`src/rtl/fb_stream_writer_pkg.sv`:
```
// Shared definitions for the framebuffer write path: FSM encoding, default widths
// and the framebuffer geometry constants also used by the control unit.
package fb_stream_writer_pkg;

    localparam int unsigned FB_W       = 640;
    localparam int unsigned FB_H       = 480;
    localparam int unsigned DEF_ADDR_W = 19;
    localparam int unsigned DEF_DATA_W = 8;
    localparam int unsigned DIM_W      = 10;

    typedef enum logic [1:0] {
        IDLE   = 2'd0,
        CLEAR  = 2'd1,
        WRITE  = 2'd2,
        FINISH = 2'd3
    } wr_state_t;

    function automatic logic size_legal(
        input logic [DIM_W-1:0] w,
        input logic [DIM_W-1:0] h,
        input logic [DIM_W-1:0] max_w,
        input logic [DIM_W-1:0] max_h
    );
        return (w != '0) && (w <= max_w) && (h != '0) && (h <= max_h);
    endfunction

endpackage

```
`src/rtl/fb_stream_writer_if.sv`:
```
// Pixel stream (valid/ready) plus framebuffer RAM write port.
// master = producer side, slave = the writer.
interface fb_stream_writer_if #(
    parameter int unsigned ADDR_W = fb_stream_writer_pkg::DEF_ADDR_W,
    parameter int unsigned DATA_W = fb_stream_writer_pkg::DEF_DATA_W
);

    logic              pix_valid;
    logic [DATA_W-1:0] pix_data;
    logic              pix_ready;
    logic [ADDR_W-1:0] ram_wraddr;
    logic [DATA_W-1:0] ram_data;
    logic              ram_wren;

    modport master (
        output pix_valid, pix_data,
        input  pix_ready, ram_wraddr, ram_data, ram_wren
    );

    modport slave (
        input  pix_valid, pix_data,
        output pix_ready, ram_wraddr, ram_data, ram_wren
    );

endinterface

```
`src/rtl/fb_raster_counter.sv`:
```
// Raster col/row/linear-address counter with wrap and a last-pixel flag; the
// linear address is incremented rather than computed as row*width+col.
module fb_raster_counter
    import fb_stream_writer_pkg::*;
#(
    parameter int unsigned ADDR_W = DEF_ADDR_W
) (
    input  logic              clk,
    input  logic              reset,
    input  logic              clear,
    input  logic              advance,
    input  logic [DIM_W-1:0]  width,
    input  logic [DIM_W-1:0]  height,
    output logic [ADDR_W-1:0] addr,
    output logic              last
);

    logic [DIM_W-1:0] col;
    logic [DIM_W-1:0] row;
    logic             col_end;
    logic             row_end;

    assign col_end = (col == width - DIM_W'(1));
    assign row_end = (row == height - DIM_W'(1));
    assign last    = col_end && row_end;

    always_ff @(posedge clk) begin
        if (reset || clear) begin
            col  <= '0;
            row  <= '0;
            addr <= '0;
        end else if (advance) begin
            addr <= addr + ADDR_W'(1);
            if (col_end) begin
                col <= '0;
                row <= row_end ? '0 : row + DIM_W'(1);
            end else begin
                col <= col + DIM_W'(1);
            end
        end
    end

endmodule

```
`src/rtl/fb_stream_writer.sv`:
```
// Writes a raster pixel stream into the framebuffer RAM at row*img_w+col.
// Define FB_STREAM_WRITER_CLEAR_EN to zero the whole MAX_W x MAX_H area before each frame.
module fb_stream_writer
    import fb_stream_writer_pkg::*;
#(
    parameter int unsigned ADDR_W = DEF_ADDR_W,
    parameter int unsigned DATA_W = DEF_DATA_W,
    parameter int unsigned MAX_W  = FB_W,
    parameter int unsigned MAX_H  = FB_H
) (
    input  logic             clk,
    input  logic             reset,
    input  logic             start,
    input  logic [DIM_W-1:0] img_w,
    input  logic [DIM_W-1:0] img_h,
    fb_stream_writer_if.slave bus,
    output logic             busy,
    output logic             done,
    output logic             err_size
);

    if ((64'(MAX_W) * 64'(MAX_H) > (64'd1 << ADDR_W)) || (MAX_W >= (1 << DIM_W)) ||
        (MAX_H >= (1 << DIM_W))) begin : g_bad_geometry
        $error("fb_stream_writer: MAX_W x MAX_H does not fit the address or size width");
    end

    localparam logic [DIM_W-1:0] MAX_W_D = DIM_W'(MAX_W);
    localparam logic [DIM_W-1:0] MAX_H_D = DIM_W'(MAX_H);

    wr_state_t         state_q;
    wr_state_t         state_d;
    logic [DIM_W-1:0]  w_q;
    logic [DIM_W-1:0]  h_q;
    logic [DIM_W-1:0]  cnt_w;
    logic [DIM_W-1:0]  cnt_h;
    logic [ADDR_W-1:0] cnt_addr;
    logic              cnt_last;
    logic              cnt_clear;
    logic              cnt_adv;
    logic              start_ok;
    logic              xfer;
    logic              load_size;
    logic              wren_d;
    logic              wren_q;
    logic [DATA_W-1:0] wdata_d;
    logic [DATA_W-1:0] wdata_q;
    logic [ADDR_W-1:0] waddr_d;
    logic [ADDR_W-1:0] waddr_q;
    logic              done_d;
    logic              done_q;
    logic              err_d;
    logic              err_q;

    assign start_ok = start && size_legal(img_w, img_h, MAX_W_D, MAX_H_D);
    assign xfer     = bus.pix_valid && (state_q == WRITE);

    // The clear sweep reuses the raster counter over the full framebuffer geometry.
`ifdef FB_STREAM_WRITER_CLEAR_EN
    assign cnt_w = (state_q == CLEAR) ? MAX_W_D : w_q;
    assign cnt_h = (state_q == CLEAR) ? MAX_H_D : h_q;
`else
    assign cnt_w = w_q;
    assign cnt_h = h_q;
`endif

    fb_raster_counter #(
        .ADDR_W (ADDR_W)
    ) u_counter (
        .clk     (clk),
        .reset   (reset),
        .clear   (cnt_clear),
        .advance (cnt_adv),
        .width   (cnt_w),
        .height  (cnt_h),
        .addr    (cnt_addr),
        .last    (cnt_last)
    );

    always_ff @(posedge clk) begin
        if (reset) begin
            state_q <= IDLE;
        end else begin
            state_q <= state_d;
        end
    end

    always_comb begin
        state_d = state_q;
        case (state_q)
`ifdef FB_STREAM_WRITER_CLEAR_EN
            IDLE:    if (start_ok) state_d = CLEAR;
            CLEAR:   if (cnt_last) state_d = WRITE;
`else
            IDLE:    if (start_ok) state_d = WRITE;
`endif
            WRITE:   if (xfer && cnt_last) state_d = FINISH;
            FINISH:  state_d = IDLE;
            default: state_d = IDLE;
        endcase
    end

    // RAM port values are computed here and registered below, giving the
    // one-cycle latency from an accepted pixel to its write.
    always_comb begin
        bus.pix_ready = 1'b0;
        busy          = (state_q != IDLE);
        wren_d        = 1'b0;
        wdata_d       = wdata_q;
        waddr_d       = waddr_q;
        done_d        = 1'b0;
        err_d         = 1'b0;
        cnt_clear     = 1'b0;
        cnt_adv       = 1'b0;
        load_size     = 1'b0;
        case (state_q)
            IDLE: begin
                cnt_clear = 1'b1;
                if (start) begin
                    load_size = start_ok;
                    err_d     = !start_ok;
                end
            end
`ifdef FB_STREAM_WRITER_CLEAR_EN
            CLEAR: begin
                wren_d    = 1'b1;
                wdata_d   = '0;
                waddr_d   = cnt_addr;
                cnt_adv   = 1'b1;
                cnt_clear = cnt_last;
            end
`endif
            WRITE: begin
                bus.pix_ready = 1'b1;
                if (xfer) begin
                    wren_d  = 1'b1;
                    wdata_d = bus.pix_data;
                    waddr_d = cnt_addr;
                    cnt_adv = 1'b1;
                end
            end
            FINISH: begin
                cnt_clear = 1'b1;
                done_d    = 1'b1;
            end
            default: begin
                cnt_clear = 1'b1;
            end
        endcase
    end

    always_ff @(posedge clk) begin
        if (reset) begin
            w_q     <= '0;
            h_q     <= '0;
            wren_q  <= 1'b0;
            wdata_q <= '0;
            waddr_q <= '0;
            done_q  <= 1'b0;
            err_q   <= 1'b0;
        end else begin
            if (load_size) begin
                w_q <= img_w;
                h_q <= img_h;
            end
            wren_q  <= wren_d;
            wdata_q <= wdata_d;
            waddr_q <= waddr_d;
            done_q  <= done_d;
            err_q   <= err_d;
        end
    end

    assign bus.ram_wren   = wren_q;
    assign bus.ram_data   = wdata_q;
    assign bus.ram_wraddr = waddr_q;
    assign done           = done_q;
    assign err_size       = err_q;

endmodule

```
`src/flat_wrapper.sv`:
```
// flat-port wrapper written by rule: the top's interface ports become plain ports
module fb_stream_writer_flat import fb_stream_writer_pkg::*;
#(
    parameter int unsigned ADDR_W = DEF_ADDR_W,
    parameter int unsigned DATA_W = DEF_DATA_W,
    parameter int unsigned MAX_W  = FB_W,
    parameter int unsigned MAX_H  = FB_H
)
  (clk, reset, start, img_w, img_h, busy, done, err_size, bus_pix_valid, bus_pix_data, bus_pix_ready, bus_ram_wraddr, bus_ram_data, bus_ram_wren);
  fb_stream_writer_if #(.ADDR_W(ADDR_W), .DATA_W(DATA_W)) bus_i ();
  input  logic clk;
  input  logic reset;
  input  logic start;
  input  logic [DIM_W-1:0] img_w;
  input  logic [DIM_W-1:0] img_h;
  output logic busy;
  output logic done;
  output logic err_size;
  input wire logic [$bits(bus_i.pix_valid)-1:0] bus_pix_valid;
  input wire logic [$bits(bus_i.pix_data)-1:0] bus_pix_data;
  output wire logic [$bits(bus_i.pix_ready)-1:0] bus_pix_ready;
  output wire logic [$bits(bus_i.ram_wraddr)-1:0] bus_ram_wraddr;
  output wire logic [$bits(bus_i.ram_data)-1:0] bus_ram_data;
  output wire logic [$bits(bus_i.ram_wren)-1:0] bus_ram_wren;
  assign bus_i.pix_valid = bus_pix_valid;
  assign bus_i.pix_data = bus_pix_data;
  assign bus_pix_ready = bus_i.pix_ready;
  assign bus_ram_wraddr = bus_i.ram_wraddr;
  assign bus_ram_data = bus_i.ram_data;
  assign bus_ram_wren = bus_i.ram_wren;
  fb_stream_writer #(.ADDR_W(ADDR_W), .DATA_W(DATA_W), .MAX_W(MAX_W), .MAX_H(MAX_H)) u_core (.clk(clk), .reset(reset), .start(start), .img_w(img_w), .img_h(img_h), .bus(bus_i), .busy(busy), .done(done), .err_size(err_size));
endmodule
```
`config.mk`:
```
export PLATFORM = ihp-sg13g2
export DESIGN_NAME = fb_stream_writer_flat
export DESIGN_NICKNAME = d
export VERILOG_FILES = /design/src/rtl/fb_stream_writer_pkg.sv /design/src/rtl/fb_stream_writer_if.sv /design/src/rtl/fb_raster_counter.sv /design/src/rtl/fb_stream_writer.sv /design/src/flat_wrapper.sv
export SDC_FILE = /design/constraint.sdc
export NUM_CORES = 1
export LEC_CHECK = 0
export ABC_AREA = 1
export BUFFER_PORTS_ARGS = -buffer_cell sg13g2_buf_2
export CAP_MARGIN = 20
export CORE_MARGIN = 35
export CORE_UTILIZATION = 50
export CTS_CLUSTER_DIAMETER = 30
export DETAILED_ROUTE_END_ITERATION = 12
export GPL_TIMING_DRIVEN = 0
export HOLD_SLACK_MARGIN = 0.02
export PLACE_DENSITY = 0.72
export SYNTH_ARGS = -nofsm -noshare
export SYNTH_HDL_FRONTEND = slang
export SYNTH_SLANG_ARGS = --single-unit
```
`constraint.sdc`:
```
create_clock -name clk -period 3.9 [get_ports clk]
set_input_delay 0.39 -clock clk [delete_from_list [all_inputs] [get_ports clk]]
set_output_delay 0.39 -clock clk [all_outputs]
set_load 0.01 [all_outputs]
```
`ihp-sg13g2_excerpts/config.mk`:
```
# From ihp-sg13g2/config.mk (excerpt)
# A value set with ?= is a default, which the design's own settings replace.
export DONT_USE_CELLS += \
sg13g2_lgcp_1 \
sg13g2_sighold \
sg13g2_slgcp_1 \
sg13g2_dfrbp_2
export MIN_ROUTING_LAYER    ?= Metal2
export MAX_ROUTING_LAYER    ?= Metal5
```
`ihp-sg13g2_excerpts/tech.lef`:
```
# From ihp-sg13g2/lef/sg13g2_tech.lef (excerpt)
LAYER Metal2
  TYPE ROUTING ;
  DIRECTION VERTICAL ;
  PITCH 0.48 ;
  WIDTH 0.20 ;
END Metal2
LAYER Metal3
  TYPE ROUTING ;
  DIRECTION HORIZONTAL ;
  PITCH 0.42 ;
  WIDTH 0.20 ;
END Metal3
LAYER Metal4
  TYPE ROUTING ;
  DIRECTION VERTICAL ;
  PITCH 0.48 ;
  WIDTH 0.20 ;
END Metal4
LAYER Metal5
  TYPE ROUTING ;
  DIRECTION HORIZONTAL ;
  PITCH 0.42 ;
  WIDTH 0.20 ;
END Metal5
# From ihp-sg13g2/lef/sg13g2_stdcell.lef (excerpt)
SITE CoreSite
  CLASS CORE ;
  SIZE 0.48 BY 3.78 ;
END CoreSite
```
`ihp-sg13g2_excerpts/setRC.tcl`:
```
# From ihp-sg13g2/setRC.tcl (excerpt)
# Resistance in kohm and capacitance in pF, per um of wire. Final timing uses extracted values instead.
set_layer_rc -layer Metal2 -resistance 2.53519E-03 -capacitance 1.69121E-04
set_layer_rc -layer Metal3 -resistance 1.54329E-03 -capacitance 1.82832E-04
set_layer_rc -layer Metal4 -resistance 6.31424E-04 -capacitance 1.66454E-04
set_layer_rc -layer Metal5 -resistance 6.84051E-04 -capacitance 8.57431E-05
set_wire_rc -signal -resistance 2.07259E-03 -capacitance 1.73072E-04
set_wire_rc -clock -resistance 2.48603E-03 -capacitance 1.44812E-04
```
`ihp-sg13g2_excerpts/cells.lib`:
```
/* Excerpt of the cell library that the flow read, with its values unchanged. It holds, for a
   selection of cell families, the type with the most total area after synthesis (run 1). It also
   covers part of the worst setup path after layout (run 1). Some of that path's arcs have their
   delay table, in full. Everything else is left out. */
/* ihp-sg13g2/lib/sg13g2_stdcell_typ_1p20V_25C.lib */
library (sg13g2_stdcell_typ_1p20V_25C) {
  delay_model : table_lookup;
  capacitive_load_unit (1,pf);
  leakage_power_unit : "1pW";
  time_unit : "1ns";
  voltage_unit : "1V";
  nom_temperature : 25;
  nom_voltage : 1.2;
  operating_conditions (sg13g2_stdcell_typ_1p20V_25C) {
    process : 1;
    temperature : 25;
    voltage : 1.2;
  }
  lu_table_template (TIMING_DELAY_7x7ds1) {
    variable_1 : input_net_transition;
    variable_2 : total_output_net_capacitance;
  }
  cell (sg13g2_a21oi_1) {
    area : 9.072;
    cell_leakage_power : 114.477;
    pin (Y) {
      direction : "output";
      function : "!((A1*A2)+B1)";
    }
    pin (A1) {
      direction : "input";
      capacitance : 0.00301392;
      rise_capacitance : 0.00298592;
      fall_capacitance : 0.00304192;
    }
    pin (A2) {
      direction : "input";
      capacitance : 0.00304949;
      rise_capacitance : 0.00309582;
      fall_capacitance : 0.00300316;
    }
    pin (B1) {
      direction : "input";
      capacitance : 0.00287829;
      rise_capacitance : 0.0029488;
      fall_capacitance : 0.00280779;
    }
  }
  cell (sg13g2_dfrbpq_1) {
    area : 48.9888;
    cell_leakage_power : 510.516;
    pin (Q) {
      direction : "output";
      function : "IQ";
      timing () {
        related_pin : "CLK";
        timing_sense : non_unate;
        timing_type : rising_edge;
        cell_fall (TIMING_DELAY_7x7ds1) {
          index_1 ("0.0186, 0.0966, 0.174, 0.3294, 0.6408, 1.263, 2.5074");
          index_2 ("0.001, 0.0234, 0.039, 0.0648, 0.108, 0.18, 0.3");
          values ( \
            "0.154285, 0.209118, 0.243731, 0.300859, 0.396453, 0.555453, 0.820278", \
            "0.191894, 0.246853, 0.281603, 0.338701, 0.434144, 0.593605, 0.857955", \
            "0.217177, 0.272107, 0.306819, 0.363899, 0.459339, 0.618299, 0.883161", \
            "0.253708, 0.308658, 0.343414, 0.400468, 0.495945, 0.654813, 0.919667", \
            "0.304544, 0.359502, 0.394272, 0.451322, 0.546755, 0.705678, 0.97054", \
            "0.373717, 0.428682, 0.463415, 0.520528, 0.615938, 0.774976, 1.03977", \
            "0.460282, 0.51517, 0.549932, 0.607023, 0.702482, 0.861511, 1.12629" \
          );
        }
      }
    }
    pin (CLK) {
      direction : "input";
      capacitance : 0.00276968;
      rise_capacitance : 0.00296935;
      fall_capacitance : 0.00253673;
    }
    pin (D) {
      direction : "input";
      capacitance : 0.00141962;
      rise_capacitance : 0.00140953;
      fall_capacitance : 0.00142972;
    }
    pin (RESET_B) {
      direction : "input";
      capacitance : 0.00508666;
      rise_capacitance : 0.00509659;
      fall_capacitance : 0.00507838;
    }
    ff (IQ,IQN) {
      clear : "RESET_B'";
      clocked_on : "CLK";
      next_state : "D";
    }
  }
  cell (sg13g2_nand2_1) {
    area : 7.2576;
    cell_leakage_power : 81.2456;
    pin (Y) {
      direction : "output";
      function : "!(A*B)";
    }
    pin (A) {
      direction : "input";
      capacitance : 0.00288593;
      rise_capacitance : 0.00292764;
      fall_capacitance : 0.00284422;
    }
    pin (B) {
      direction : "input";
      capacitance : 0.00297812;
      rise_capacitance : 0.00309603;
      fall_capacitance : 0.0028602;
    }
  }
  cell (sg13g2_nor3_2) {
    area : 16.3296;
    pin (Y) {
      direction : "output";
      function : "!(A+B+C)";
      timing () {
        related_pin : "A";
        timing_sense : negative_unate;
        timing_type : combinational;
        cell_rise (TIMING_DELAY_7x7ds1) {
          index_1 ("0.0186, 0.0966, 0.174, 0.3294, 0.6408, 1.263, 2.5074");
          index_2 ("0.001, 0.0468, 0.078, 0.1296, 0.216, 0.36, 0.6");
          values ( \
            "0.0698204, 0.274513, 0.411829, 0.638429, 1.01783, 1.65016, 2.70379", \
            "0.0948904, 0.301871, 0.439684, 0.66699, 1.04692, 1.67923, 2.73304", \
            "0.109775, 0.323608, 0.461461, 0.688967, 1.06903, 1.70201, 2.75691", \
            "0.128533, 0.362803, 0.502901, 0.731004, 1.11134, 1.74478, 2.79978", \
            "0.149125, 0.428172, 0.57874, 0.814054, 1.19694, 1.83053, 2.88534", \
            "0.168562, 0.527175, 0.698296, 0.957682, 1.35908, 2.00138, 3.05584", \
            "0.199321, 0.666973, 0.881741, 1.18385, 1.63132, 2.31513, 3.39595" \
          );
        }
      }
    }
    pin (A) {
      direction : "input";
      capacitance : 0.00575969;
      rise_capacitance : 0.00569391;
      fall_capacitance : 0.00582547;
    }
    pin (B) {
      direction : "input";
      capacitance : 0.0057518;
      rise_capacitance : 0.00575015;
      fall_capacitance : 0.00575344;
    }
    pin (C) {
      direction : "input";
      capacitance : 0.00557185;
      rise_capacitance : 0.00574315;
      fall_capacitance : 0.00540054;
    }
  }
}
```
# Use of the excerpt's cells after synthesis (run 1)
[synth_cell_usage]
columns = ["cell", "n", "area_um2"]
rows = [
  ["dfrbpq_1", 91, 4458.0],
  ["nand2_1", 82, 595.1],
  ["a21oi_1", 55, 499.0],
  ["nor3_2", 4, 65.3],
  ["types not in the excerpt (26)", 324, 2730.7],
  ["all cells", 556, 8348.1],
]

# Slew, load and delay along the final worst setup path (run 1)
# With extracted wires. A load is pins plus wire; the timer also models wire resistance, so a delay can differ from the table's value at that load.
[layout_launch]
path_kind = "reg2reg"
launch_clk_at_ns = 0.3285
[layout_path_arcs]
columns = ["cell", "arc", "edge_in_out", "wire_delay_in_ns", "in_slew_ns", "output_load_pF", "arc_delay_ns", "out_arrival_ns"]
rows = [
  ["dfrbpq_1", "CLK->Q", "rise->fall", 0.0000, 0.0340, 0.0234, 0.2163, 0.5448],
  ["nor2_2", "B->Y", "fall->rise", 0.0003, 0.0777, 0.0211, 0.1168, 0.6619],
  ["nand4_1", "A->Y", "rise->fall", 0.0004, 0.1088, 0.0140, 0.1954, 0.8577],
  ["nor2_2", "B->Y", "fall->rise", 0.0001, 0.1880, 0.0140, 0.1225, 0.9803],
  ["nand3_1", "A->Y", "rise->fall", 0.0001, 0.1003, 0.0122, 0.1442, 1.1246],
  ["nand3_1", "B->Y", "fall->rise", 0.0002, 0.1282, 0.0070, 0.0867, 1.2114],
  ["nand2_2", "B->Y", "rise->fall", 0.0001, 0.0636, 0.0160, 0.0823, 1.2938],
  ["nor3_2", "A->Y", "fall->rise", 0.0003, 0.0609, 0.0339, 0.2307, 1.5248],
  ["buf_8", "A->X", "rise->rise", 0.0008, 0.2400, 0.0172, 0.1402, 1.6658],
  ["buf_1", "A->X", "rise->rise", 0.0000, 0.0326, 0.0397, 0.1667, 1.8326],
  ["nand3_1", "A->Y", "rise->fall", 0.0002, 0.1669, 0.0113, 0.1598, 1.9925],
  ["nand2b_2", "B->Y", "fall->rise", 0.0001, 0.1323, 0.0045, 0.0506, 2.0432],
  ["nor2b_2", "B_N->Y", "rise->rise", 0.0000, 0.0401, 0.0044, 0.0990, 2.1422],
]
[layout_capture]
arrival_time_ns = 2.1423
t_required_ns = 4.1164
slack_ns = 1.9741

==> metrics.md, run 1 <==
| Metric | Value |
|---|---|
| CP Launch Type | register |
| Die boundary width | 199.2 µm |
| GPL Wtd Cong | 0.5411 |
| Status | complete, but fails checks |
| Global-route wire length before repair | 25230 µm |
| N_diodes | 0 |
| GRT overflow | 0 |
| Initial core utilization | 51.83% |
| Yosys top cell by area | dfrbpq_1 |
| RSZ-0062 raised after global routing | false |
| Vias in the first global route | 4011 |
| Worst-margin pin slew | 0.2835 ns |
| Final setup fails | 0 |
| Rows | 33 |
| Max-fanout violation count | 1 |
| WL/cell | 21.42 µm |
| Multi-input gate area | 3331 µm² |
| Synth Area per Inst | 15.01 µm² |
| Ports | 64 |
| Critical Path AT | 2.14 ns |
| DRC | 0 |
| Setup TNS | 0 ns |
| Static leakage | 415.1 nW |
| Worst endpoint required time | 4.12 ns |
| Count of state elements after synthesis | 91 |
| Final Util | 62.89% |
| Finished Layout Cells | 750 |
| Via count | 3929 |
| Via-to-Cell Ratio | 5.239 |
| Fin. max-slew vios | 0 |
| Sequential cell area fraction in the yosys report | 53.40% |
| Storage cell area | 4458 µm² |
| Post-Place Cells | 728 |
| Clock Sinks | 91 |
| CTS Hold Bufs | 0 |
| Minimum clock period | 1.926 ns |
| Hold WC Path Type | primary input to register |
| Routed wire length | 16070 µm |
| Core box area | 16110 µm² |
| Commonest cells in the netlist | dfrbpq_1, nand2_1, inv_1 |
| Yosys top cell area share | 53.40% |
| Clk pin slew, worst setup/hold paths | 0.03 ns |
| Share of cells above drive strength 1 | 13.73% |
| Fillcell total | 849 |
| H-tree depth | 4 |
| Antenna-violating nets left | 0 |
| Die ar. | 39690 µm² |
| Synth-to-Final Area Change | 21.34% |
| Hold Worst Slack | 0.2220 ns |
| Mapped Area | 8348 µm² |
| Post-synth top flop | dfrbpq_1 |
| Yosys cell types | 30 |
| Initial antenna violation count | 0 |
| Tap Cells | 0 |
| Max cap viols | 0 |
| Detailed placement HPWL | 13510 µm |
| Root buf cell | buf_4 |
| Maximum clock rate | 519.2 MHz |
| Final Cell Area | 10130 µm² |
| Largest net degree at the start of global routing | 17 |
| Warnings from Yosys | 1 |
| Count leader, synth | dfrbpq_1 |
| TritonCTS Buffers | 17 |
| Failing checks | fanout limit |
| Placed Area | 9711 µm² |
| Worst Setup Path Type | register to register |
| Synth top area cells | dfrbpq_1, nand2_1, a21oi_1, nor2_1, o21ai_1 |
| Gr usage total | 5.528% |
| Die height | 199.2 µm |
| Detailed-router iteration count before antenna repair | 4 |
| Post-Synthesis Cells | 556 |
| Max-slew headroom | 88.69% |
| Post-CTS sizing | 0 |
| DR iter-0 viols | 201 |
| Setup crit end kind | register |
| Pwr dens | 196.3 nW/µm² |
| Hold Fails Final Rpt | 0 |
| Nets | 779 |
| CTS tree | built |
| Worst Path Max Fanout | 8 |
| Worst skew pair latency | 0.33 ns |
| Max IR drop VDD | 4222 µV |
| Crit share post-route | 49.38% |
| Final Skew | 0.006280 ns |
| CTS Buffer Depth | 2 |
| I/O Buffers | 63 |
| Post-CTS setup buffers | 0 |
==> per-stage QoR <==
step	setup WS (ns)	power, W
after CTS	1.951	0.002002
final	1.974	0.001988
after floorplan	2.358	0.001406
after global placement	1.945	0.001451
after detailed placement	1.835	0.001459
after global routing	1.766	0.002056
==> critical path, cell delays in order (launching register included) <==
cell and delay, ns:
dfrbpq_1 0.22, nor2_2 0.12, nand4_1 0.20, nor2_2 0.12, nand3_1 0.14, nand3_1 0.09, nand2_2 0.08, nor3_2 0.23
buf_8 0.14, buf_1 0.17, nand3_1 0.16, nand2b_2 0.05, nor2b_2 0.10
==> final cells by class <==
| type | instances | area share, % |
|---|---|---|
| Tie cell | 91 | 6.520 |
| Timing Repair Buffer | 82 | 7.003 |
| Multi-Input combinational cell | 373 | 32.89 |
| Sequential cell | 91 | 44.01 |
| Clock inverter | 5 | 0.2687 |
| Buffer | 18 | 1.469 |
| Inverter | 73 | 3.976 |
| Clock buffer | 17 | 3.869 |
==> cell usage in the layout, fill, tap and decap left out, drive strengths merged, types with 7 or more instances in the layout <==
cell / synthesis / layout
buf: 18 / 117
dfrbpq: 91 / 91
tiehi: 1 / 91
nand2: 87 / 87
inv: 73 / 78
nor2: 70 / 70
a21oi: 56 / 56
o21ai: 50 / 50
nor3: 35 / 35
nand3: 21 / 21
xnor2: 14 / 14
nand2b: 9 / 9
nand4: 7 / 7
==> registers in the layout, indices dropped and copies added, names as in the netlist <==
| signal | cells |
|---|---|
| u_core.bus.ram_wren | 1 |
| u_core.err_size | 1 |
| u_core.u_counter.col | 10 |
| u_core.state_q | 2 |
| u_core.done | 1 |
| u_core.cnt_w | 10 |
| u_core.bus.ram_wraddr | 19 |
| u_core.u_counter.row | 10 |
| u_core.bus.ram_data | 8 |
| u_core.cnt_h | 10 |
| u_core.u_counter.addr | 19 |
==> where the power goes <==
part	internal, W	switching [W]
Clock	0.000313	0.000229
Combinational	0.0000520	0.0000917
Sequential	0.00129	0.00000980
==> kinds of logic (layout without fill, tap and decap cells) <==
group / count (synthesis) / after routing / share of synthesized area [%]
buf+inv: 91 / 195 / 6.607
compound gates: 107 / 107 / 11.74
simple gates: 247 / 247 / 24.86
flops: 91 / 91 / 53.40
other cells: 1 / 91 / 0.08694
xor+xnor: 19 / 19 / 3.304
==> metal layers <==
layer / global-route usage, % / up-vias / routed length [µm]
Metal1: - / 2165 / -
Metal3: 8.755 / 65 / 6965
Metal5: 0 / - / 0
Metal2: 13.90 / 1699 / 8772
Metal4: 0 / 0 / 327
==> worst paths after layout <==
| kind | start | end | slack [ns] | cells past startpoint |
|---|---|---|---|---|
| max | u_core.cnt_w[1] | u_core.u_counter.row[9] | 1.97 | 12 |
| min | reset | u_core.bus.ram_wraddr[0] | 0.22 | 2 |
| max reg2reg | u_core.cnt_w[1] | u_core.u_counter.row[9] | 1.97 | 12 |
| min reg2reg | u_core.bus.ram_data[1] | u_core.bus.ram_data[1] | 0.29 | 2 |
Power figures use the tool's default switching activity.
==> run 2, diff against run 1 <==
--- a/config.mk
+++ b/config.mk
@@ -14,7 +14,7 @@
 export DETAILED_ROUTE_END_ITERATION = 12
 export GPL_TIMING_DRIVEN = 0
 export HOLD_SLACK_MARGIN = 0.02
-export PLACE_DENSITY = 0.72
+export PLACE_DENSITY = 0.75
 export SYNTH_ARGS = -nofsm -noshare
 export SYNTH_HDL_FRONTEND = slang
 export SYNTH_SLANG_ARGS = --single-unit
==> constraint.sdc (replaced) <==
create_clock -name clk -period 1.62 [get_ports clk]
set_input_delay 0.162 -clock clk [delete_from_list [all_inputs] [get_ports clk]]
set_output_delay 0.162 -clock clk [all_outputs]
set_load 0.01 [all_outputs]
==> run 2 against run 1 <==
Die area did not move. The flow finishes with violations (fanout limit, setup timing). Clock skew is 0.0011 ns lower. Global-route usage grew 0.071 points. Highest routed layer unchanged. Largest power group unchanged. Maximum frequency grew 16%.
==> metrics.md, run 2 (same netlist as run 1, synthesis figures left out) <==
| Metric | Value |
|---|---|
| Metal2 Resource Use GR | 14.03% (was 13.90%) |
| Die ar. | 39690 µm² (unchanged) |
| P_sw | 0.0008219 W (was 0.0003301 W) |
| Root buf cell | buf_4 (unchanged) |
| Max cap viols | 0 (unchanged) |
| Sw Ratio | 16.96% (was 16.60%) |
| Largest net degree at the start of global routing | 17 (unchanged) |
| Finished Layout Cells | 791 (was 750) |
| Max IR drop VDD | 7094 µV (was 4222 µV) |
| Crit-path cells | nor2_2, nand4_1, buf_2, nor2_2, nand3_1, nand3_1, nand2_2, nor3_2, buf_2, buf_2, a21oi_2, buf_1, nand2_2, nor2b_2 (was nor2_2, nand4_1, nor2_2, nand3_1, nand3_1, nand2_2, nor3_2, buf_8, buf_1, nand3_1, nand2b_2, nor2b_2) |
| Initial antenna violation count | 0 (unchanged) |
| H-tree depth | 4 (unchanged) |
| Setup crit end kind | register (unchanged) |
| Routed wire length | 17330 µm (was 16070 µm) |
| Gr usage total | 5.599% (was 5.528%) |
| Clk pin slew, worst setup/hold paths | 0.04 ns (was 0.03 ns) |
| N_diodes | 0 (unchanged) |
| Final setup fails | 4 (was 0) |
| Status | complete, but fails checks (unchanged) |
| Die boundary width | 199.2 µm (unchanged) |
| Commonest cells after routing, fill and taps aside | tiehi, dfrbpq_1, inv_1, buf_2, nand2_1 (was dfrbpq_1, tiehi, nand2_1, inv_1, nor2_1) |
| Worst-margin pin slew | 0.2249 ns (was 0.2835 ns) |
| Flop pwr share | 64.8% (was 65.5%) |
| Worst endpoint required time | 1.84 ns (was 4.12 ns) |
| Pwr dens | 452.9 nW/µm² (was 196.3 nW/µm²) |
| Failing checks | fanout limit, setup timing (was fanout limit) |
| Hold WC Path Type | primary input to register (unchanged) |
| TritonCTS Buffers | 17 (unchanged) |
| Rows | 33 (unchanged) |
| Max-fanout violation count | 1 (unchanged) |
| CTS Buffer Depth | 2 (unchanged) |
| Detailed placement HPWL | 13660 µm (was 13510 µm) |
| Post-Place Cells | 728 (unchanged) |
| RSZ-0062 raised after global routing | true (was false) |
| Critical Path AT | 1.88 ns (was 2.14 ns) |
| CTS tree | built (unchanged) |
| Antenna-violating nets left | 0 (unchanged) |
| Combinational share of power | 8.3% (was 7.2%) |
| CP Launch Type | register (unchanged) |
| GRT overflow | 0 (unchanged) |
| GR peak layer | Metal2 (unchanged) |
| DR iter-0 viols | 164 (was 201) |
| Worst Path Max Fanout | 5 (was 8) |
| Crit-path slowest cell | dfrbpq_2 (was nor3_2) |
| Hold Fails Final Rpt | 0 (unchanged) |
| Cell mode on critical path | buf_2 (was nand3_1) |
| Clock Sinks | 91 (unchanged) |
| Initial core utilization | 51.83% (unchanged) |
| Maximum clock rate | 603.6 MHz (was 519.2 MHz) |
| Detailed-router iteration count before antenna repair | 4 (unchanged) |
| DRC | 0 (unchanged) |
| Core box area | 16110 µm² (unchanged) |
| Routing usage on Metal3 | 8.904% (was 8.755%) |
| Global-route wire length before repair | 25320 µm (was 25230 µm) |
| Tap Cells | 0 (unchanged) |
| Vias in the first global route | 3967 (was 4011) |
| Worst Setup Path Type | register to register (unchanged) |
| Nets | 820 (was 779) |
| Most common cell after layout, fill and taps aside | tiehi |
| Setup WS post-layout | -0.03680 ns (was 1.974 ns) |
| Grt Metal4 use | 0% (unchanged) |
| Via-to-Cell Ratio | 5.244 (was 5.239) |
| Total Power | 0.004846 W (was 0.001988 W) |
| Internal power | 0.004024 W (was 0.001658 W) |
| Share of cells above drive strength 1 | 18.84% (was 13.73%) |
| Largest incremental delay on the critical path | 0.20 ns (was 0.23 ns) |
| WL/cell | 21.90 µm (was 21.42 µm) |
| Worst skew pair latency | 0.33 ns (about the same) |
| Final Skew | 0.005219 ns (was 0.006280 ns) |
| Fin. max-slew vios | 0 (unchanged) |
| Minimum clock period | 1.657 ns (was 1.926 ns) |
| Max-slew headroom | 91.03% (was 88.69%) |
| Static leakage | 392.0 nW (was 415.1 nW) |
| Clock share of power | 27.0% (was 27.3%) |
| Die height | 199.2 µm (unchanged) |
| Crit share post-route | 102.3% (was 49.38%) |
| I/O Buffers | 63 (unchanged) |
| Synth-to-Final Area Change | 28.17% (was 21.34%) |
| Ports | 64 (unchanged) |
| GPL Wtd Cong | 0.5375 (was 0.5411) |
| Via count | 4148 (was 3929) |
run 2: cell types whose count changed in the layout (fill, tap and decap cells not counted), sizes merged:
cell,before,now
buf,117,154
dlygate4sd3,0,4
run 2: path summary, 6_finish.rpt:
path | from | to | slack [ns] | cells past startpoint
worst max-delay path | u_core.cnt_w[0] | u_core.u_counter.row[9] | -0.04 | 14
worst max register to register | u_core.cnt_w[0] | u_core.u_counter.row[9] | -0.04 | 14
worst min register to register | u_core.bus.ram_data[0] | u_core.bus.ram_data[0] | 0.29 | 2
worst min-delay path | bus_pix_data[6] | u_core.bus.ram_data[6] | 0.04 | 3
run 2: what timing repair did:
| action | CTS | global route |
|---|---|---|
| pin swaps | 8 | 28 |
| hold buffers | 3 | 1 |
| gates resized for setup | 13 | 38 |
| setup buffers | 8 | 31 |
| cloned | 0 | 0 |
| endpoints found under the hold margin | 5 | 1 |
| setup endpoints to repair | 23 | 26 |
run 2: metrics by stage:
stage          worst slack, ns  setup TNS (ns)  hold slack (ns)  instance area, µm²  utilization, %
2_1_floorplan           0.1613               0           0.2179                9001               -
4_1_cts              0.0006437               0          0.02355               10290           63.92
3_5_place_dp           -0.2984          -5.918           0.2861                9711           60.29
5_1_grt                -0.1606          -1.381          0.02111               10700           66.43
6_report              -0.03680         -0.1127          0.03896               10700           66.43
3_3_place_gp          -0.08205         -0.9164           0.2768                9573           59.43
run 2: power by group through the flow:
stage,registers (W),logic (W),clock network (W)
after CTS,0.00314,0.000361,0.00134
after global placement,0.00317,0.000322,0
after global routing,0.00314,0.000448,0.00142
after detailed placement,0.00317,0.000343,0
after floorplan,0.00317,0.000215,0
final,0.00314,0.000400,0.00131
run 2: area by class of cell:
cell class                      count  area, µm²
Sequential cell                    91       4465
Fill cell                         818       5407
Clock inverter                      5      27.22
Multi-Input combinational cell    373       3467
Inverter                           73      408.2
Clock buffer                       17      391.9
Buffer                             17      139.7
Timing Repair Buffer              124       1139
Tie cell                           91      660.4
run 2: per-layer routing:
metal   routed length [µm]  vias up
Metal1                   -     2243
Metal2                9303     1806
Metal3                7374       99
Metal4                 648        0
Metal5                   0        -
run 2: worst max-delay path, delay by kind of cell (launching register included):
kind / cells / cell delay (ns)
buf+inv: 4 / 0.44
flops: 1 / 0.20
simple gates: 9 / 0.81
compound gates: 1 / 0.10
==> run 3, diff against run 2 <==
--- a/config.mk
+++ b/config.mk
@@ -6,7 +6,7 @@
 export NUM_CORES = 1
 export LEC_CHECK = 0
 export ABC_AREA = 1
-export BUFFER_PORTS_ARGS = -buffer_cell sg13g2_buf_2
+export BUFFER_PORTS_ARGS = -buffer_cell sg13g2_buf_1
 export CAP_MARGIN = 20
 export CORE_MARGIN = 35
 export CORE_UTILIZATION = 50
==> run 3 against run 2 <==
First-iteration DRC count up 6.1%. Core utilization fell by 0.63 points. Combinational power fell by 8.5%. Final cell count down 0.13%. Clock skew is 0.0018 ns lower. Non-clock buffer count down 1. Power down 0.79%. Sequential power barely moved. The run still ends with fanout limit, setup timing unresolved. Hold slack got worse by 0.00060 ns. Flip-flop and latch count unchanged. Wire length is 0.78% lower. Sequential share of layout area up 0.38 points.
==> metrics.md, run 3 (same netlist as run 1, synthesis figures left out) <==
| Metric | Value |
|---|---|
| RSZ-0062 raised after global routing | true (unchanged) |
| N_diodes | 0 (unchanged) |
| Routed wire length | 17190 µm (was 17330 µm) |
| Initial core utilization | 51.83% (unchanged) |
| WL/cell | 21.76 µm (was 21.90 µm) |
| Via count | 4186 (was 4148) |
| Worst reg-to-reg setup slack | -0.02 ns (was -0.04 ns) |
| CTS Buffer Depth | 2 (unchanged) |
| Vias in the first global route | 4042 (was 3967) |
| Detailed-router iteration count before antenna repair | 4 (unchanged) |
| CP Launch Type | register (unchanged) |
| Rows | 33 (unchanged) |
| Clock Sinks | 91 (unchanged) |
| Minimum clock period | 1.639 ns (was 1.657 ns) |
| GRT overflow | 0 (unchanged) |
| Flop pwr share | 65.3% (was 64.8%) |
| H-tree depth | 4 (unchanged) |
| Die boundary width | 199.2 µm (unchanged) |
| Crit share post-route | 101.2% (was 102.3%) |
| Clk pin slew, worst setup/hold paths | 0.03 ns (was 0.04 ns) |
| Largest incremental delay on the critical path | 0.20 ns (about the same) |
| Worst Path Buf+Inv | 5 (was 4) |
| Worst Path Max Fanout | 8 (was 5) |
| Ports | 64 (unchanged) |
| Global-route wire length before repair | 25690 µm (was 25320 µm) |
| Static leakage | 388.3 nW (was 392.0 nW) |
| Initial antenna violation count | 0 (unchanged) |
| Via-to-Cell Ratio | 5.299 (was 5.244) |
| Max cap viols | 0 (unchanged) |
| Final Cell Area | 10600 µm² (was 10700 µm²) |
| Crit-path leading delay family | simple AND/OR/NAND/NOR gates (unchanged) |
| P_sw | 0.0008065 W (was 0.0008219 W) |
| Setup crit end kind | register (unchanged) |
| Root buf cell | buf_4 (unchanged) |
| Hold Fails Final Rpt | 0 (unchanged) |
| Crit-path slowest cell | dfrbpq_2 (unchanged) |
| DR iter-0 viols | 174 (was 164) |
| Worst skew pair latency | 0.33 ns (about the same) |
| Failing checks | fanout limit, setup timing (unchanged) |
| Hold WC Path Type | primary input to register (unchanged) |
| DRC | 0 (unchanged) |
| Core box area | 16110 µm² (unchanged) |
| Crit-path cells | nor2_2, nand4_1, buf_2, nor2_2, nand2_2, nand2_2, xnor2_1, nand2_2, buf_1, nor3_2, buf_8, buf_16, buf_1, nand2b_2, xnor2_1, nor2_1 (was nor2_2, nand4_1, buf_2, nor2_2, nand3_1, nand3_1, nand2_2, nor3_2, buf_2, buf_2, a21oi_2, buf_1, nand2_2, nor2b_2) |
| Worst Setup Path Type | register to register (unchanged) |
| Setup WS post-layout | -0.01884 ns (was -0.03680 ns) |
| GPL Wtd Cong | 0.5368 (was 0.5375) |
| Hold Worst Slack | 0.03836 ns (was 0.03896 ns) |
| Status | complete, but fails checks (unchanged) |
| Fillcell total | 841 (was 818) |
| Combinational share of power | 7.6% (was 8.3%) |
| Die ar. | 39690 µm² (unchanged) |
| Tap Cells | 0 (unchanged) |
| Detailed placement HPWL | 13490 µm (was 13660 µm) |
| DP Worst Slack | -0.2897 ns (was -0.2984 ns) |
| Internal power | 0.004001 W (was 0.004024 W) |
| Largest net degree at the start of global routing | 17 (unchanged) |
| Die height | 199.2 µm (unchanged) |
| Max-fanout violation count | 1 (unchanged) |
| Gr usage total | 5.666% (was 5.599%) |
| Final setup fails | 2 (was 4) |
| Cell mode on critical path | nand2_2 (was buf_2) |
| CTS tree | built (unchanged) |
| Clock share of power | 27.1% (was 27.0%) |
| Synth-to-Final Area Change | 26.95% (was 28.17%) |
| Sw Ratio | 16.77% (was 16.96%) |
| Nets | 819 (was 820) |
| Max-slew headroom | 89.09% (was 91.03%) |
| Share of cells above drive strength 1 | 11.01% (was 18.84%) |
| Antenna-violating nets left | 0 (unchanged) |
| Critical Path AT | 1.85 ns (was 1.88 ns) |
| Most common cell after layout, fill and taps aside | buf_1 (was tiehi) |
| Fin. max-slew vios | 0 (unchanged) |
| I/O Buffers | 63 (unchanged) |
| Worst endpoint required time | 1.83 ns (was 1.84 ns) |
| Pwr dens | 453.7 nW/µm² (was 452.9 nW/µm²) |
| Commonest cells after routing, fill and taps aside | buf_1, tiehi, dfrbpq_1, inv_1, nand2_1 (was tiehi, dfrbpq_1, inv_1, buf_2, nand2_1) |
| Final Skew | 0.003422 ns (was 0.005219 ns) |
| Maximum clock rate | 610.2 MHz (was 603.6 MHz) |
| Max IR drop VDD | 6788 µV (was 7094 µV) |
| TritonCTS Buffers | 17 (unchanged) |
| Worst-margin pin slew | 0.2735 ns (was 0.2249 ns) |
| Placed Area | 9596 µm² (was 9711 µm²) |
run 3: final timing paths:
path / startpoint / endpoint / cells past startpoint
worst max-delay path: u_core.cnt_w[0] / u_core.u_counter.row[2] / 16
worst min-delay path: bus_pix_data[2] / u_core.bus.ram_data[2] / 3
worst max register to register: u_core.cnt_w[0] / u_core.u_counter.row[2] / 16
worst min register to register: u_core.bus.ram_data[7] / u_core.bus.ram_data[7] / 2
run 3: layer usage:
metal,global-route usage (%),up-vias,routed length (µm)
Metal1,-,2249,-
Metal2,13.90,1855,9172
Metal3,9.244,82,7543
Metal4,0,0,472
Metal5,0,-,0
run 3: cell type report:
class	count	area, µm²	share of cell area, %
tie	91	660.4	6.232
sequential	91	4463	42.12
inverter	73	406.4	3.835
timing repair buffer	123	1029	9.707
clock buffer	17	391.9	3.698
multi-input combinational	373	3480	32.84
clock inverter	5	27.22	0.2568
buffer	17	139.7	1.318
run 3: tightest hold or removal path, cell delays in order:
cell and delay [ns]:
buf_1 0.05, o21ai_1 0.09, a21oi_1 0.03
run 3: repair_timing:
action                                  4_1_cts  5_1_grt
endpoints found under the setup margin       21       39
endpoints found under the hold margin         5        0
gates resized for setup                      16       36
hold buffers                                  5        0
pin swaps                                     9       20
setup buffers                                14       23
run 3: metrics by stage:
step	setup TNS [ns]	utilization, %	cells	power, W
floorplan	0	-	646	0.003384
global placement	-1.025	58.72	709	0.003475
detailed placement	-6.342	59.58	728	0.003496
CTS	0	63.87	769	0.004820
global route	-2.486	65.80	790	0.004969
finish	-0.02981	65.80	790	0.004808
run 3: power by group through the flow:
stage	Clock (W)	Combinational [W]	Sequential, W
floorplan	0	0.000215	0.00317
global placement	0	0.000308	0.00317
detailed placement	0	0.000327	0.00317
CTS	0.00134	0.000345	0.00314
global route	0.00142	0.000412	0.00314
finish	0.00130	0.000366	0.00314
